<file path="config.mk">
export PLATFORM = asap7
export DESIGN_NAME = rng_byte_packer_flat
export DESIGN_NICKNAME = d
export VERILOG_FILES = /design/src/rtl/rng_pkg.sv /design/src/rtl/rng_byte_packer_if.sv /design/src/rtl/rng_sync_fifo.sv /design/src/rtl/rng_byte_packer.sv /design/src/flat_wrapper.sv
export SDC_FILE = /design/constraint.sdc
export NUM_CORES = 1
export LEC_CHECK = 0
export BUFFER_PORTS_ARGS = -buffer_cell BUFx4_ASAP7_75t_R
export CORE_MARGIN = 1.2
export CORE_UTILIZATION = 55
export CORNER = BC
export CTS_CLUSTER_SIZE = 40
export DETAILED_ROUTE_END_ITERATION = 7
export PLACE_DENSITY_LB_ADDON = 0.12
export SETUP_SLACK_MARGIN = 20.0
export SLEW_MARGIN = 40
export SYNTH_ARGS = -nofsm -noshare
export SYNTH_HDL_FRONTEND = slang
export SYNTH_SLANG_ARGS = --single-unit
</file>
<file path="constraint.sdc">
# times in ps, capacitances in fF
create_clock -name clk_i -period 303 [get_ports clk_i]
set_input_delay 60.6 -clock clk_i [delete_from_list [all_inputs] [get_ports clk_i]]
set_output_delay 60.6 -clock clk_i [all_outputs]
set_load 1 [all_outputs]
</file>
<file path="src/rtl/rng_pkg.sv">
// rng_pkg: shared types and constants for the RNG byte packer and its FIFO.
package rng_pkg;
    typedef logic [7:0] byte_t;
    typedef enum logic {WAIT_FIRST, HAVE_FIRST} pair_state_t;
    localparam int FIFO_DEPTH_DEF = 4;
    localparam byte_t OVF_SAT = 8'hFF;
endpackage

</file>
<file path="src/rtl/rng_byte_packer_if.sv">
// rng_byte_packer_if: consumer-side byte stream with FIFO status.
interface rng_byte_packer_if;
    import rng_pkg::*;
    byte_t data_o;
    logic valid_o;
    logic ready_i;
    logic [4:0] level_o;
    byte_t overflow_cnt_o;
    modport master (output data_o, valid_o, level_o, overflow_cnt_o, input ready_i);
    modport slave (input data_o, valid_o, level_o, overflow_cnt_o, output ready_i);
endinterface

</file>
<file path="src/rtl/rng_sync_fifo.sv">
// rng_sync_fifo: synchronous FIFO with simultaneous push/pop allowed while full.
module rng_sync_fifo #(
    parameter int DEPTH = 4,
    parameter int WIDTH = 8
) (
    input  logic clk,
    input  logic rst,
    input  logic push,
    input  logic pop,
    input  logic [WIDTH-1:0] din,
    output logic [WIDTH-1:0] dout,
    output logic full,
    output logic empty,
    output logic [4:0] level
);
    localparam int AW = $clog2(DEPTH);
    logic [WIDTH-1:0] mem [DEPTH];
    logic [AW-1:0] wr_ptr, rd_ptr;
    logic do_push, do_pop;
    assign empty = level == 5'd0;
    assign full = level == 5'(DEPTH);
    assign do_pop = pop && !empty;
    assign do_push = push && (!full || do_pop);
    assign dout = empty ? '0 : mem[rd_ptr];
    always_ff @(posedge clk)
        if (do_push) mem[wr_ptr] <= din;
    always_ff @(posedge clk)
        if (rst) begin
            wr_ptr <= '0;
            rd_ptr <= '0;
            level <= '0;
        end else begin
            if (do_push) wr_ptr <= wr_ptr + 1'b1;
            if (do_pop) rd_ptr <= rd_ptr + 1'b1;
            level <= level + 5'(do_push) - 5'(do_pop);
        end
endmodule

</file>
<file path="src/rtl/rng_byte_packer.sv">
// rng_byte_packer: samples one LFSR bit per enabled cycle, packs bits MSB-first into bytes and queues them.
// Von Neumann pair debiasing is compiled in when RNG_PACKER_VN_DEBIAS_EN is defined.
module rng_byte_packer
    import rng_pkg::*;
#(
    parameter int FIFO_DEPTH = FIFO_DEPTH_DEF,
    parameter int TAP_BIT = 0
) (
    input  logic clk_i,
    input  logic reset_i,
    input  logic [31:0] lfsr_state_i,
    input  logic enable_i,
    rng_byte_packer_if.master bus
);
    logic sample_bit, emit, emit_bit, push, pop, full, empty;
    logic unused_lfsr;
    logic [2:0] bit_cnt;
    logic [4:0] level;
    byte_t asm_reg, push_byte, head, ovf_cnt;

    assign sample_bit = lfsr_state_i[TAP_BIT];
    assign unused_lfsr = ^lfsr_state_i;

`ifdef RNG_PACKER_VN_DEBIAS_EN
    pair_state_t state, state_n;
    logic first_bit;
    always_ff @(posedge clk_i)
        if (reset_i) begin
            state <= WAIT_FIRST;
            first_bit <= 1'b0;
        end else begin
            state <= state_n;
            if (enable_i && state == WAIT_FIRST) first_bit <= sample_bit;
        end
    // Pair 10 emits 1, 01 emits 0; equal pairs are discarded.
    always_comb begin
        state_n = state;
        emit = 1'b0;
        emit_bit = first_bit;
        if (enable_i) begin
            state_n = state == WAIT_FIRST ? HAVE_FIRST : WAIT_FIRST;
            emit = state == HAVE_FIRST && first_bit != sample_bit;
        end
    end
`else
    assign emit = enable_i;
    assign emit_bit = sample_bit;
`endif

    assign push_byte = {asm_reg[6:0], emit_bit};
    assign push = emit && bit_cnt == 3'd7;
    assign pop = bus.valid_o && bus.ready_i;

    always_ff @(posedge clk_i)
        if (reset_i) begin
            asm_reg <= '0;
            bit_cnt <= '0;
            ovf_cnt <= '0;
        end else begin
            if (emit) begin
                asm_reg <= push_byte;
                bit_cnt <= bit_cnt + 3'd1;
            end
            if (push && full && !pop && ovf_cnt != OVF_SAT) ovf_cnt <= ovf_cnt + 8'd1;
        end

    rng_sync_fifo #(.DEPTH(FIFO_DEPTH), .WIDTH(8)) fifo (
        .clk(clk_i),
        .rst(reset_i),
        .push(push),
        .pop(pop),
        .din(push_byte),
        .dout(head),
        .full(full),
        .empty(empty),
        .level(level)
    );

    assign bus.data_o = head;
    assign bus.valid_o = !empty;
    assign bus.level_o = level;
    assign bus.overflow_cnt_o = ovf_cnt;
endmodule
</file>
<file path="src/flat_wrapper.sv">
// flat-port wrapper written by rule: the top's interface ports become plain ports
module rng_byte_packer_flat import rng_pkg::*;
#(
    parameter int FIFO_DEPTH = FIFO_DEPTH_DEF,
    parameter int TAP_BIT = 0
)
  (clk_i, reset_i, lfsr_state_i, enable_i, bus_data_o, bus_valid_o, bus_level_o, bus_overflow_cnt_o, bus_ready_i);
  rng_byte_packer_if bus_i ();
  input  logic clk_i;
  input  logic reset_i;
  input  logic [31:0] lfsr_state_i;
  input  logic enable_i;
  output wire logic [$bits(bus_i.data_o)-1:0] bus_data_o;
  output wire logic [$bits(bus_i.valid_o)-1:0] bus_valid_o;
  output wire logic [$bits(bus_i.level_o)-1:0] bus_level_o;
  output wire logic [$bits(bus_i.overflow_cnt_o)-1:0] bus_overflow_cnt_o;
  input wire logic [$bits(bus_i.ready_i)-1:0] bus_ready_i;
  assign bus_data_o = bus_i.data_o;
  assign bus_valid_o = bus_i.valid_o;
  assign bus_level_o = bus_i.level_o;
  assign bus_overflow_cnt_o = bus_i.overflow_cnt_o;
  assign bus_i.ready_i = bus_ready_i;
  rng_byte_packer #(.FIFO_DEPTH(FIFO_DEPTH), .TAP_BIT(TAP_BIT)) u_core (.clk_i(clk_i), .reset_i(reset_i), .lfsr_state_i(lfsr_state_i), .enable_i(enable_i), .bus(bus_i));
endmodule
</file>
==> metrics.log, run 1 <==
INFO  metric fill_cells = 402
INFO  metric clock_power_share = 0.240
INFO  metric detail_route.iter0.violations = slightly above 70
INFO  metric fp.dieW = 11.2 um
INFO  metric m4RoutedLength = roughly 44 um
INFO  metric power_density = 21800 nW/um^2
INFO  metric cts_inserted_buffers = 9
INFO  metric distinct_cell_type_count_after_synthesis = 29
INFO  metric grt_pass1_wl = 1120 um
INFO  metric yosysTopAreaCell = DFFHQNx1_ASAP7_75t_R
INFO  metric fraction_of_layout_instances_using_a_drive_strength_above_1 = 0.394
INFO  metric hold_violations = 0
INFO  metric buffer_ports.inserted = 26
INFO  metric initial_core_util = 0.583
INFO  metric routedLengthm2 = 280 um
INFO  metric floorplan.die_area = 125 sq um
INFO  metric synth-seq-cells = 61
INFO  metric synth_compound_area_frac = 0.191
INFO  metric worstSkewPairLatency = around 45 ps
INFO  metric max_slew_margin = 0.636
INFO  metric count_of_antenna_violating_nets_left_after_detailed_routing = 0
INFO  metric drt_pass1_iterations = 4
INFO  metric route.vias.total = 2683
INFO  metric post_synth_main_area_contributors = DFFHQNx1_ASAP7_75t_R (42%), NAND2x1_ASAP7_75t_R (13%), OA21x2_ASAP7_75t_R (10%), OA211x2_ASAP7_75t_R (6.6%), INVx1_ASAP7_75t_R (4.8%)
INFO  metric cts.path.max_buffers = 2
INFO  metric crit_arrival = 210 ps
INFO  metric synth_xor_xnor_area_share = 0.0457
INFO  metric tritoncts = done
INFO  metric detail_route.vias_per_cell = 6.39
INFO  metric detailedPlacementHpwl = 454 um
INFO  metric period_needed = 271 ps
INFO  metric grt_setup_unrepaired = no
INFO  metric postSynth.asyncResetShare = 0
INFO  metric synthesis.area = 42.4 sq um
INFO  metric power.leakage = 0.0303 uW
INFO  metric postRouteWirelength = 666 um
INFO  metric setup_total_negative_slack = 0 ps
INFO  metric place_congestion = 0.533
INFO  metric tightestPinTransition = roughly 120 ps
INFO  metric hold_path_class = in -> reg
INFO  metric grt_max_degree = 33
INFO  metric power.share.sequential = 0.365
INFO  metric detail_route.wl_per_cell = 1.59 um
INFO  metric area_growth = 11.6%
INFO  metric synth_ff_type = DFFHQNx1_ASAP7_75t_R
INFO  metric p_switching = 304 uW
INFO  metric grt_pass1_vias = 2538
INFO  metric global_route.overflow_total = 0
INFO  metric intPower = 728 uW
INFO  metric antenna-diode-count = 0
INFO  metric remaining_drc_errors = 0
INFO  metric overall_die_height = 11.2 um
INFO  metric power.share.switching = 0.294
INFO  metric final_nets = 390
INFO  metric cts_resized = 0
INFO  metric maxClockFrequency = 3690 MHz
INFO  metric number_of_flip_flops_under_the_largest_register_name = 32
INFO  metric cts.hold.buffers_added = 0
INFO  metric cp_data_required_time = 242 ps
INFO  metric io-pin-count = 58
INFO  metric post_synth_inst_count = 329
INFO  metric avgSynthCellArea = between 0.1 and 0.15 sq um
INFO  metric status = finished clean
INFO  metric post-route-util = 0.651
INFO  metric clock-root-buffer = BUFx2_ASAP7_75t_R
INFO  metric synth_adder_area_share = 0.00481
INFO  metric m3RoutedLength = about 320 um
INFO  metric setup_violations = 0
INFO  metric yosysSeqAreaShare = 0.419
INFO  metric crit_fanout = 9
INFO  metric clock_sinks = a little over 60
INFO  metric startpoint_kind_of_the_worst_setup_timing_path = flip-flop
INFO  metric worst-setup-path-type = reg -> out
INFO  metric pre_cts_slack = 33.8 ps
INFO  metric setup_fix_bufs_post_cts = 0
INFO  metric fp-row-count = 31
INFO  metric htree_num_levels = 3
INFO  metric area_share_of_and_or_nand_nor_cells_after_synthesis = 0.244
INFO  metric final.setup_skew = 3.32 ps
INFO  metric critical_path.endpoint_type = output pin
INFO  metric final_max_slew_viol_count = 0
INFO  metric ir_drop = 4.50 mV
INFO  metric core_area = 72.8 sq um
INFO  metric timing.final.ws_setup = 32.3 ps
INFO  metric synthDominantCellAreaShare = 0.419
INFO  metric worst_setup_hold_path_clk_slew = 23 ps
INFO  metric pwr-share-comb = 0.395
INFO  metric final_min_period_over_clock_period = 0.894
INFO  metric synth_nets = 366
INFO  metric timing.max_cap.violations = 0
INFO  metric synth_comb_area_leader = simple AND/OR/NAND/NOR gates
INFO  metric grt_usage = 0.0703
INFO  metric yosysWarnings = 1
## final timing paths
check / start / endpoint / slack, ps / cells after the start
max: flip-flop / bus_data_o[6] / 32 / 4
min: reset_i / u_core.fifo.level[3]$_SDFF_PP0_ / 26 / 2
max reg2reg: u_core.fifo.level[0]$_SDFF_PP0_ / u_core.fifo.level[4]$_SDFF_PP0_ / 64 / 8
min reg2reg: u_core.fifo.mem[3][3]$_DFFE_PP_ / u_core.fifo.mem[3][3]$_DFFE_PP_ / 45 / 2
## cells by family (layout without fill, tap and decap cells)
family | after synthesis | after routing
xor gates and xnor gates | 12 | 12
and+or+nand+nor | 112 | 112
DFF | 61 | 61
AOI/OAI and AO/OA | 75 | 75
buffers and inverters | 68 | 97
adders and majority gates | 1 | 1
## through the flow
stage	std cells	instance area [sq um]	hold WS [ps]	power, uW
after global placement	404	45.6	45.0	796
after floorplan	329	42.4	43.9	687
final	420	47.4	26.4	1030
after CTS	420	47.4	25.5	1040
after detailed placement	404	45.6	44.8	800
after global routing	420	47.4	23.1	1060
## power by group through the flow
stage                     sequential [uW]  clock (uW)  combinational, uW
after global routing                  379         260                425
after floorplan                       384           0                304
final                                 377         248                407
after global placement                388           0                408
after CTS                             377         250                412
after detailed placement              389           0                411
## layer usage
| layer | GRT usage | share of wire | up-vias |
|---|---|---|---|
| M1 | - | - | 1121 |
| M2 | 0.152 | 0.42 | 1453 |
| M3 | 0.136 | 0.48 | 85 |
| M4 | 0.0310 | 0.066 | 24 |
| M5 | 0.0251 | 0.026 | 0 |
| M6 | 0 | 0 | 0 |
| M7 | 0 | 0 | - |
## placed cells by master, fill, tap and decap left out, types with 2 or more instances in the layout
cell type | Yosys | routed
NAND2x1_ASAP7_75t_R | 61 | 61
DFFHQNx1_ASAP7_75t_R | 61 | 61
INVx1_ASAP7_75t_R | 47 | 47
OA21x2_ASAP7_75t_R | 42 | 42
BUFx4_ASAP7_75t_R | 0 | 26
OA211x2_ASAP7_75t_R | 24 | 24
XNOR2x2_ASAP7_75t_R | 11 | 11
AND2x2_ASAP7_75t_R | 10 | 10
BUFx2_ASAP7_75t_R | 10 | 10
OR4x1_ASAP7_75t_R | 9 | 9
NOR2x1_ASAP7_75t_R | 7 | 7
AND3x1_ASAP7_75t_R | 7 | 7
BUFx3_ASAP7_75t_R | 3 | 6
AO21x1_ASAP7_75t_R | 5 | 5
AND4x1_ASAP7_75t_R | 4 | 4
OR3x1_ASAP7_75t_R | 4 | 4
OR5x1_ASAP7_75t_R | 3 | 3
BUFx4f_ASAP7_75t_R | 0 | 3
AND5x1_ASAP7_75t_R | 2 | 2
NOR3x1_ASAP7_75t_R | 2 | 2
OAI21x1_ASAP7_75t_R | 2 | 2
## critical path, stage by stage (launching register included)
cell	delay, ps
DFFHQNx1_ASAP7_75t_R	59
INVx1_ASAP7_75t_R	31
OA211x2_ASAP7_75t_R	39
OA21x2_ASAP7_75t_R	18
BUFx4_ASAP7_75t_R	18
## final cells by class
type / count / area, sq um / share of cell area
Clock inverter: 1 / 0.0729 / 0.00154
Sequential cell: 61 / 17.8 / 0.375
Tap cell: 62 / 1.81 / 0.0382
Clock buffer: 15 / 1.75 / 0.0369
Timing Repair Buffer: 32 / 3.18 / 0.0671
Multi-Input combinational cell: 200 / 20.6 / 0.434
Inverter: 49 / 2.20 / 0.0465
## synthesized netlist by cell type, types with 5 or more instances
library cell	number
NOR2x1_ASAP7_75t_R	7
INVx1_ASAP7_75t_R	47
XNOR2x2_ASAP7_75t_R	11
AO21x1_ASAP7_75t_R	5
OA211x2_ASAP7_75t_R	24
NAND2x1_ASAP7_75t_R	61
AND3x1_ASAP7_75t_R	7
OR4x1_ASAP7_75t_R	9
BUFx2_ASAP7_75t_R	10
DFFHQNx1_ASAP7_75t_R	61
OA21x2_ASAP7_75t_R	42
BUFx6f_ASAP7_75t_R	6
AND2x2_ASAP7_75t_R	10
Power figures use the tool's default switching activity.
==> inputs of run 2 (changes only) <==
--- a/config.mk
+++ b/config.mk
@@ -7,8 +7,9 @@
 export LEC_CHECK = 0
 export BUFFER_PORTS_ARGS = -buffer_cell BUFx4_ASAP7_75t_R
 export CORE_MARGIN = 1.2
-export CORE_UTILIZATION = 55
+export CORE_UTILIZATION = 50
 export CORNER = BC
+export CTS_BUF_LIST = BUFx4_ASAP7_75t_R BUFx8_ASAP7_75t_R
 export CTS_CLUSTER_SIZE = 40
 export DETAILED_ROUTE_END_ITERATION = 7
 export PLACE_DENSITY_LB_ADDON = 0.12
@@ -16,4 +17,6 @@
 export SLEW_MARGIN = 40
 export SYNTH_ARGS = -nofsm -noshare
 export SYNTH_HDL_FRONTEND = slang
+export SYNTH_HIERARCHICAL = 1
+export SYNTH_MINIMUM_KEEP_SIZE = 0
 export SYNTH_SLANG_ARGS = --single-unit
==> run 2 against run 1 <==
Utilization decreased by 5.6 points. Non-clock buffer count rose by 4. Sequential cell count is the same. Cell area up 2.2%. Critical path depth increased by 7. Sequential share of layout area down 0.80 points. Hold slack improved by 2.2 ps. Register-to-register slack lost 33 ps. Die area increased by 7.6%. Sequential power decreased by 16%. Critical path type is now reg -> reg.
==> metrics.log, run 2 <==
INFO  metric clock_power_share = 0.393
INFO  metric status = finished clean
INFO  metric post_synth_inst_count = ~330
INFO  metric final_min_period_over_clock_period = 0.895
INFO  metric htree_num_levels = 3
INFO  metric m4_usage = 0.0218
INFO  metric cp-endpoint = u_core/fifo/level[2]$_SDFF_PP0_
INFO  metric synth_ff_type = DFFHQNx1_ASAP7_75t_R
INFO  metric avgSynthCellArea = 0.128 sq um
INFO  metric maxClockFrequency = 3690 MHz
INFO  metric grt_setup_unrepaired = no
INFO  metric final.setup_skew = 2.44 ps
INFO  metric hold_path_class = in -> reg
INFO  metric p_switching = 130 uW
INFO  metric synthesis.area = ~42 sq um
INFO  metric count_of_antenna_violating_nets_left_after_detailed_routing = 0
INFO  metric core_area = 81.3 sq um
INFO  metric worst-setup-path-type = reg -> reg
INFO  metric detail_route.vias_per_cell = 6.37
INFO  metric remaining_drc_errors = 0
INFO  metric period_needed = ~270 ps
INFO  metric crit_fanout = 9
INFO  metric power.share.switching = 0.229
INFO  metric detail_route.iter0.violations = 73
INFO  metric power.share.sequential = 0.555
INFO  metric m2_resource_use_gr = 0.146
INFO  metric area_growth = 14.3%
INFO  metric setup_violations = 0
INFO  metric synth_nets = 369
INFO  metric cts_inserted_buffers = 9
INFO  metric synth-seq-cells = 61
INFO  metric timing.max_cap.violations = 0
INFO  metric power.leakage = about 0.033 uW
INFO  metric holdWs = around 29 ps
INFO  metric place_congestion = roughly 0.53
INFO  metric setup_total_negative_slack = 0 ps
INFO  metric most-common-layout-cells = DFFHQNx1_ASAP7_75t_R (61), INVx1_ASAP7_75t_R (52), NAND2x1_ASAP7_75t_R (39)
INFO  metric grt_pass1_wl = 1160 um
INFO  metric cts.path.max_buffers = 2
INFO  metric regToRegStartpoint = u_core/fifo/level[1]$_SDFF_PP0_
INFO  metric number_of_flip_flops_under_the_largest_register_name = 32
INFO  metric fill_cells = 460
INFO  metric fraction_of_layout_instances_using_a_drive_strength_above_1 = 0.392
INFO  metric layout_commonest_cell = DFFHQNx1_ASAP7_75t_R
INFO  metric intPower = 439 uW
INFO  metric post_synth_main_area_contributors = DFFHQNx1_ASAP7_75t_R (42%), OA21x2_ASAP7_75t_R (8.4%), NAND2x1_ASAP7_75t_R (8.3%), OA211x2_ASAP7_75t_R (6.6%), INVx1_ASAP7_75t_R (5.6%)
INFO  metric max_slew_margin = 0.656
INFO  metric grt_max_degree = 33
INFO  metric grt_pass1_vias = 2610
INFO  metric fp.dieW = 11.6 um
INFO  metric r2r_cells = 11
INFO  metric tritoncts = done
INFO  metric critical_path.endpoint_type = flip-flop
INFO  metric r2r_setup_slack = 32 ps
INFO  metric grt_usage = 0.0662
INFO  metric fp-row-count = 33
INFO  metric cts.hold.buffers_added = 0
INFO  metric drt_pass1_iterations = 4
INFO  metric final_nets = 402
INFO  metric cp_data_required_time = 342 ps
INFO  metric yosysSeqAreaShare = 0.420
INFO  metric global_route.overflow_total = 0
INFO  metric power_density = 11800 nW/um^2
INFO  metric antenna-diode-count = 0
INFO  metric pwr-share-comb = 0.053
INFO  metric crit_arrival = 311 ps
INFO  metric synthDominantCellAreaShare = 0.420
INFO  metric clock-root-buffer = BUFx4_ASAP7_75t_R
INFO  metric worst_setup_hold_path_clk_slew = 15 ps
INFO  metric r2r_end = u_core/fifo/level[2]$_SDFF_PP0_
INFO  metric detail_route.wl_per_cell = between 1.5 and 2 um
INFO  metric ir_drop = 2.97 mV
INFO  metric gr-usage-m3 = 0.130
INFO  metric route.vias.total = 2778
INFO  metric globalRoute.busiestLayer = M2
INFO  metric io-pin-count = 58
INFO  metric synth_top_cells_by_count = DFFHQNx1_ASAP7_75t_R (61), INVx1_ASAP7_75t_R (54), NAND2x1_ASAP7_75t_R (40)
INFO  metric postRouteWirelength = 708 um
INFO  metric clock_sinks = 61
INFO  metric overall_die_height = 11.6 um
INFO  metric yosysWarnings = 34
INFO  metric distinct_cell_type_count_after_synthesis = 33
INFO  metric worstSkewPairLatency = 45 ps
INFO  metric tightestPinTransition = 110 ps
INFO  metric postSynth.asyncResetShare = 0
INFO  metric post-synth-top-count-cell = DFFHQNx1_ASAP7_75t_R
INFO  metric final_max_slew_viol_count = 0
INFO  metric startpoint_kind_of_the_worst_setup_timing_path = flip-flop
INFO  metric yosysTopAreaCell = DFFHQNx1_ASAP7_75t_R
INFO  metric initial_core_util = 0.521
INFO  metric detailedPlacementHpwl = 489 um
INFO  metric floorplan.die_area = 135 sq um
INFO  metric crit_start = u_core/fifo/level[1]$_SDFF_PP0_
INFO  metric buffer_ports.inserted = 26
INFO  metric hold_violations = 0
INFO  metric min_from = reset_i
run 2: worst min path at each step:
stage                                                           end  slack, ps  cells after the start
after global placement    u_core/bus.overflow_cnt_o[6]$_SDFFE_PP0P_         39                      1
after CTS                           u_core/fifo/level[4]$_SDFF_PP0_         28                      2
final                               u_core/fifo/level[4]$_SDFF_PP0_         29                      2
after detailed placement  u_core/bus.overflow_cnt_o[6]$_SDFFE_PP0P_         38                      1
after global routing                u_core/fifo/level[4]$_SDFF_PP0_         28                      2
after floorplan           u_core/bus.overflow_cnt_o[6]$_SDFFE_PP0P_         37                      1
run 2: cells by family after synthesis:
family / Yosys count / share of synthesized area
AOI/OAI and AO/OA: 81 / 0.212
xor gates and xnor gates: 6 / 0.0231
adders and majority gates: 1 / 0.00482
buffers and inverters: 70 / 0.0874
DFF: 61 / 0.420
and+or+nand+nor: 113 / 0.252
run 2: through the flow:
step	worst slack, ps	utilization	instances	area (sq um)	total power, uW
after floorplan	14.3	-	332	42.6	350
after global placement	18.4	0.572	417	46.5	356
after detailed placement	18.1	0.572	417	46.5	356
after CTS	21.3	0.592	433	48.1	573
final	31.7	0.595	436	48.4	570
after global routing	20.5	0.595	436	48.4	584
run 2: final cells by class:
class	count	area [sq um]	share of cell area
Multi-Input combinational cell	201	21.0	0.434
Tap cell	66	1.92	0.0397
Clock buffer	12	1.37	0.0283
Sequential cell	61	17.8	0.367
Clock inverter	4	0.262	0.00542
Inverter	56	2.55	0.0527
Timing Repair Buffer	36	3.53	0.0729
run 2: power groups by stage:
stage	clock network (uW)	registers [uW]	logic (uW)
after detailed placement	0	326	30.0
after CTS	226	316	30.2
after floorplan	0	326	24.4
after global routing	237	316	31.6
after global placement	0	326	29.8
final	224	316	30.0
run 2: critical path, stage by stage, from the launching register on:
cell and delay (ps):
DFFHQNx1_ASAP7_75t_R 46, AND4x2_ASAP7_75t_R 33, NAND2x2_ASAP7_75t_R 16, INVx3_ASAP7_75t_R 13
INVx3_ASAP7_75t_R 7, AND2x4_ASAP7_75t_R 18, XOR2x2_ASAP7_75t_R 28, NAND2x2_ASAP7_75t_R 8
FAx1_ASAP7_75t_R 27, XNOR2x2_ASAP7_75t_R 32, XNOR2x2_ASAP7_75t_R 20, AND2x2_ASAP7_75t_R 14
run 2: per-layer routing:
| layer | vias to the layer above | wire, um |
|---|---|---|
| M7 | - | 0 |
| M6 | 0 | 0 |
| M5 | 0 | 21 |
| M4 | 21 | 42 |
| M3 | 90 | 340 |
| M2 | 1493 | 303 |
| M1 | 1174 | - |
run 2: timing repair:
item                       4_1_cts  5_1_grt
setup buffers                    0        3
setup endpoints to repair        0        2
gates resized for setup          0        1
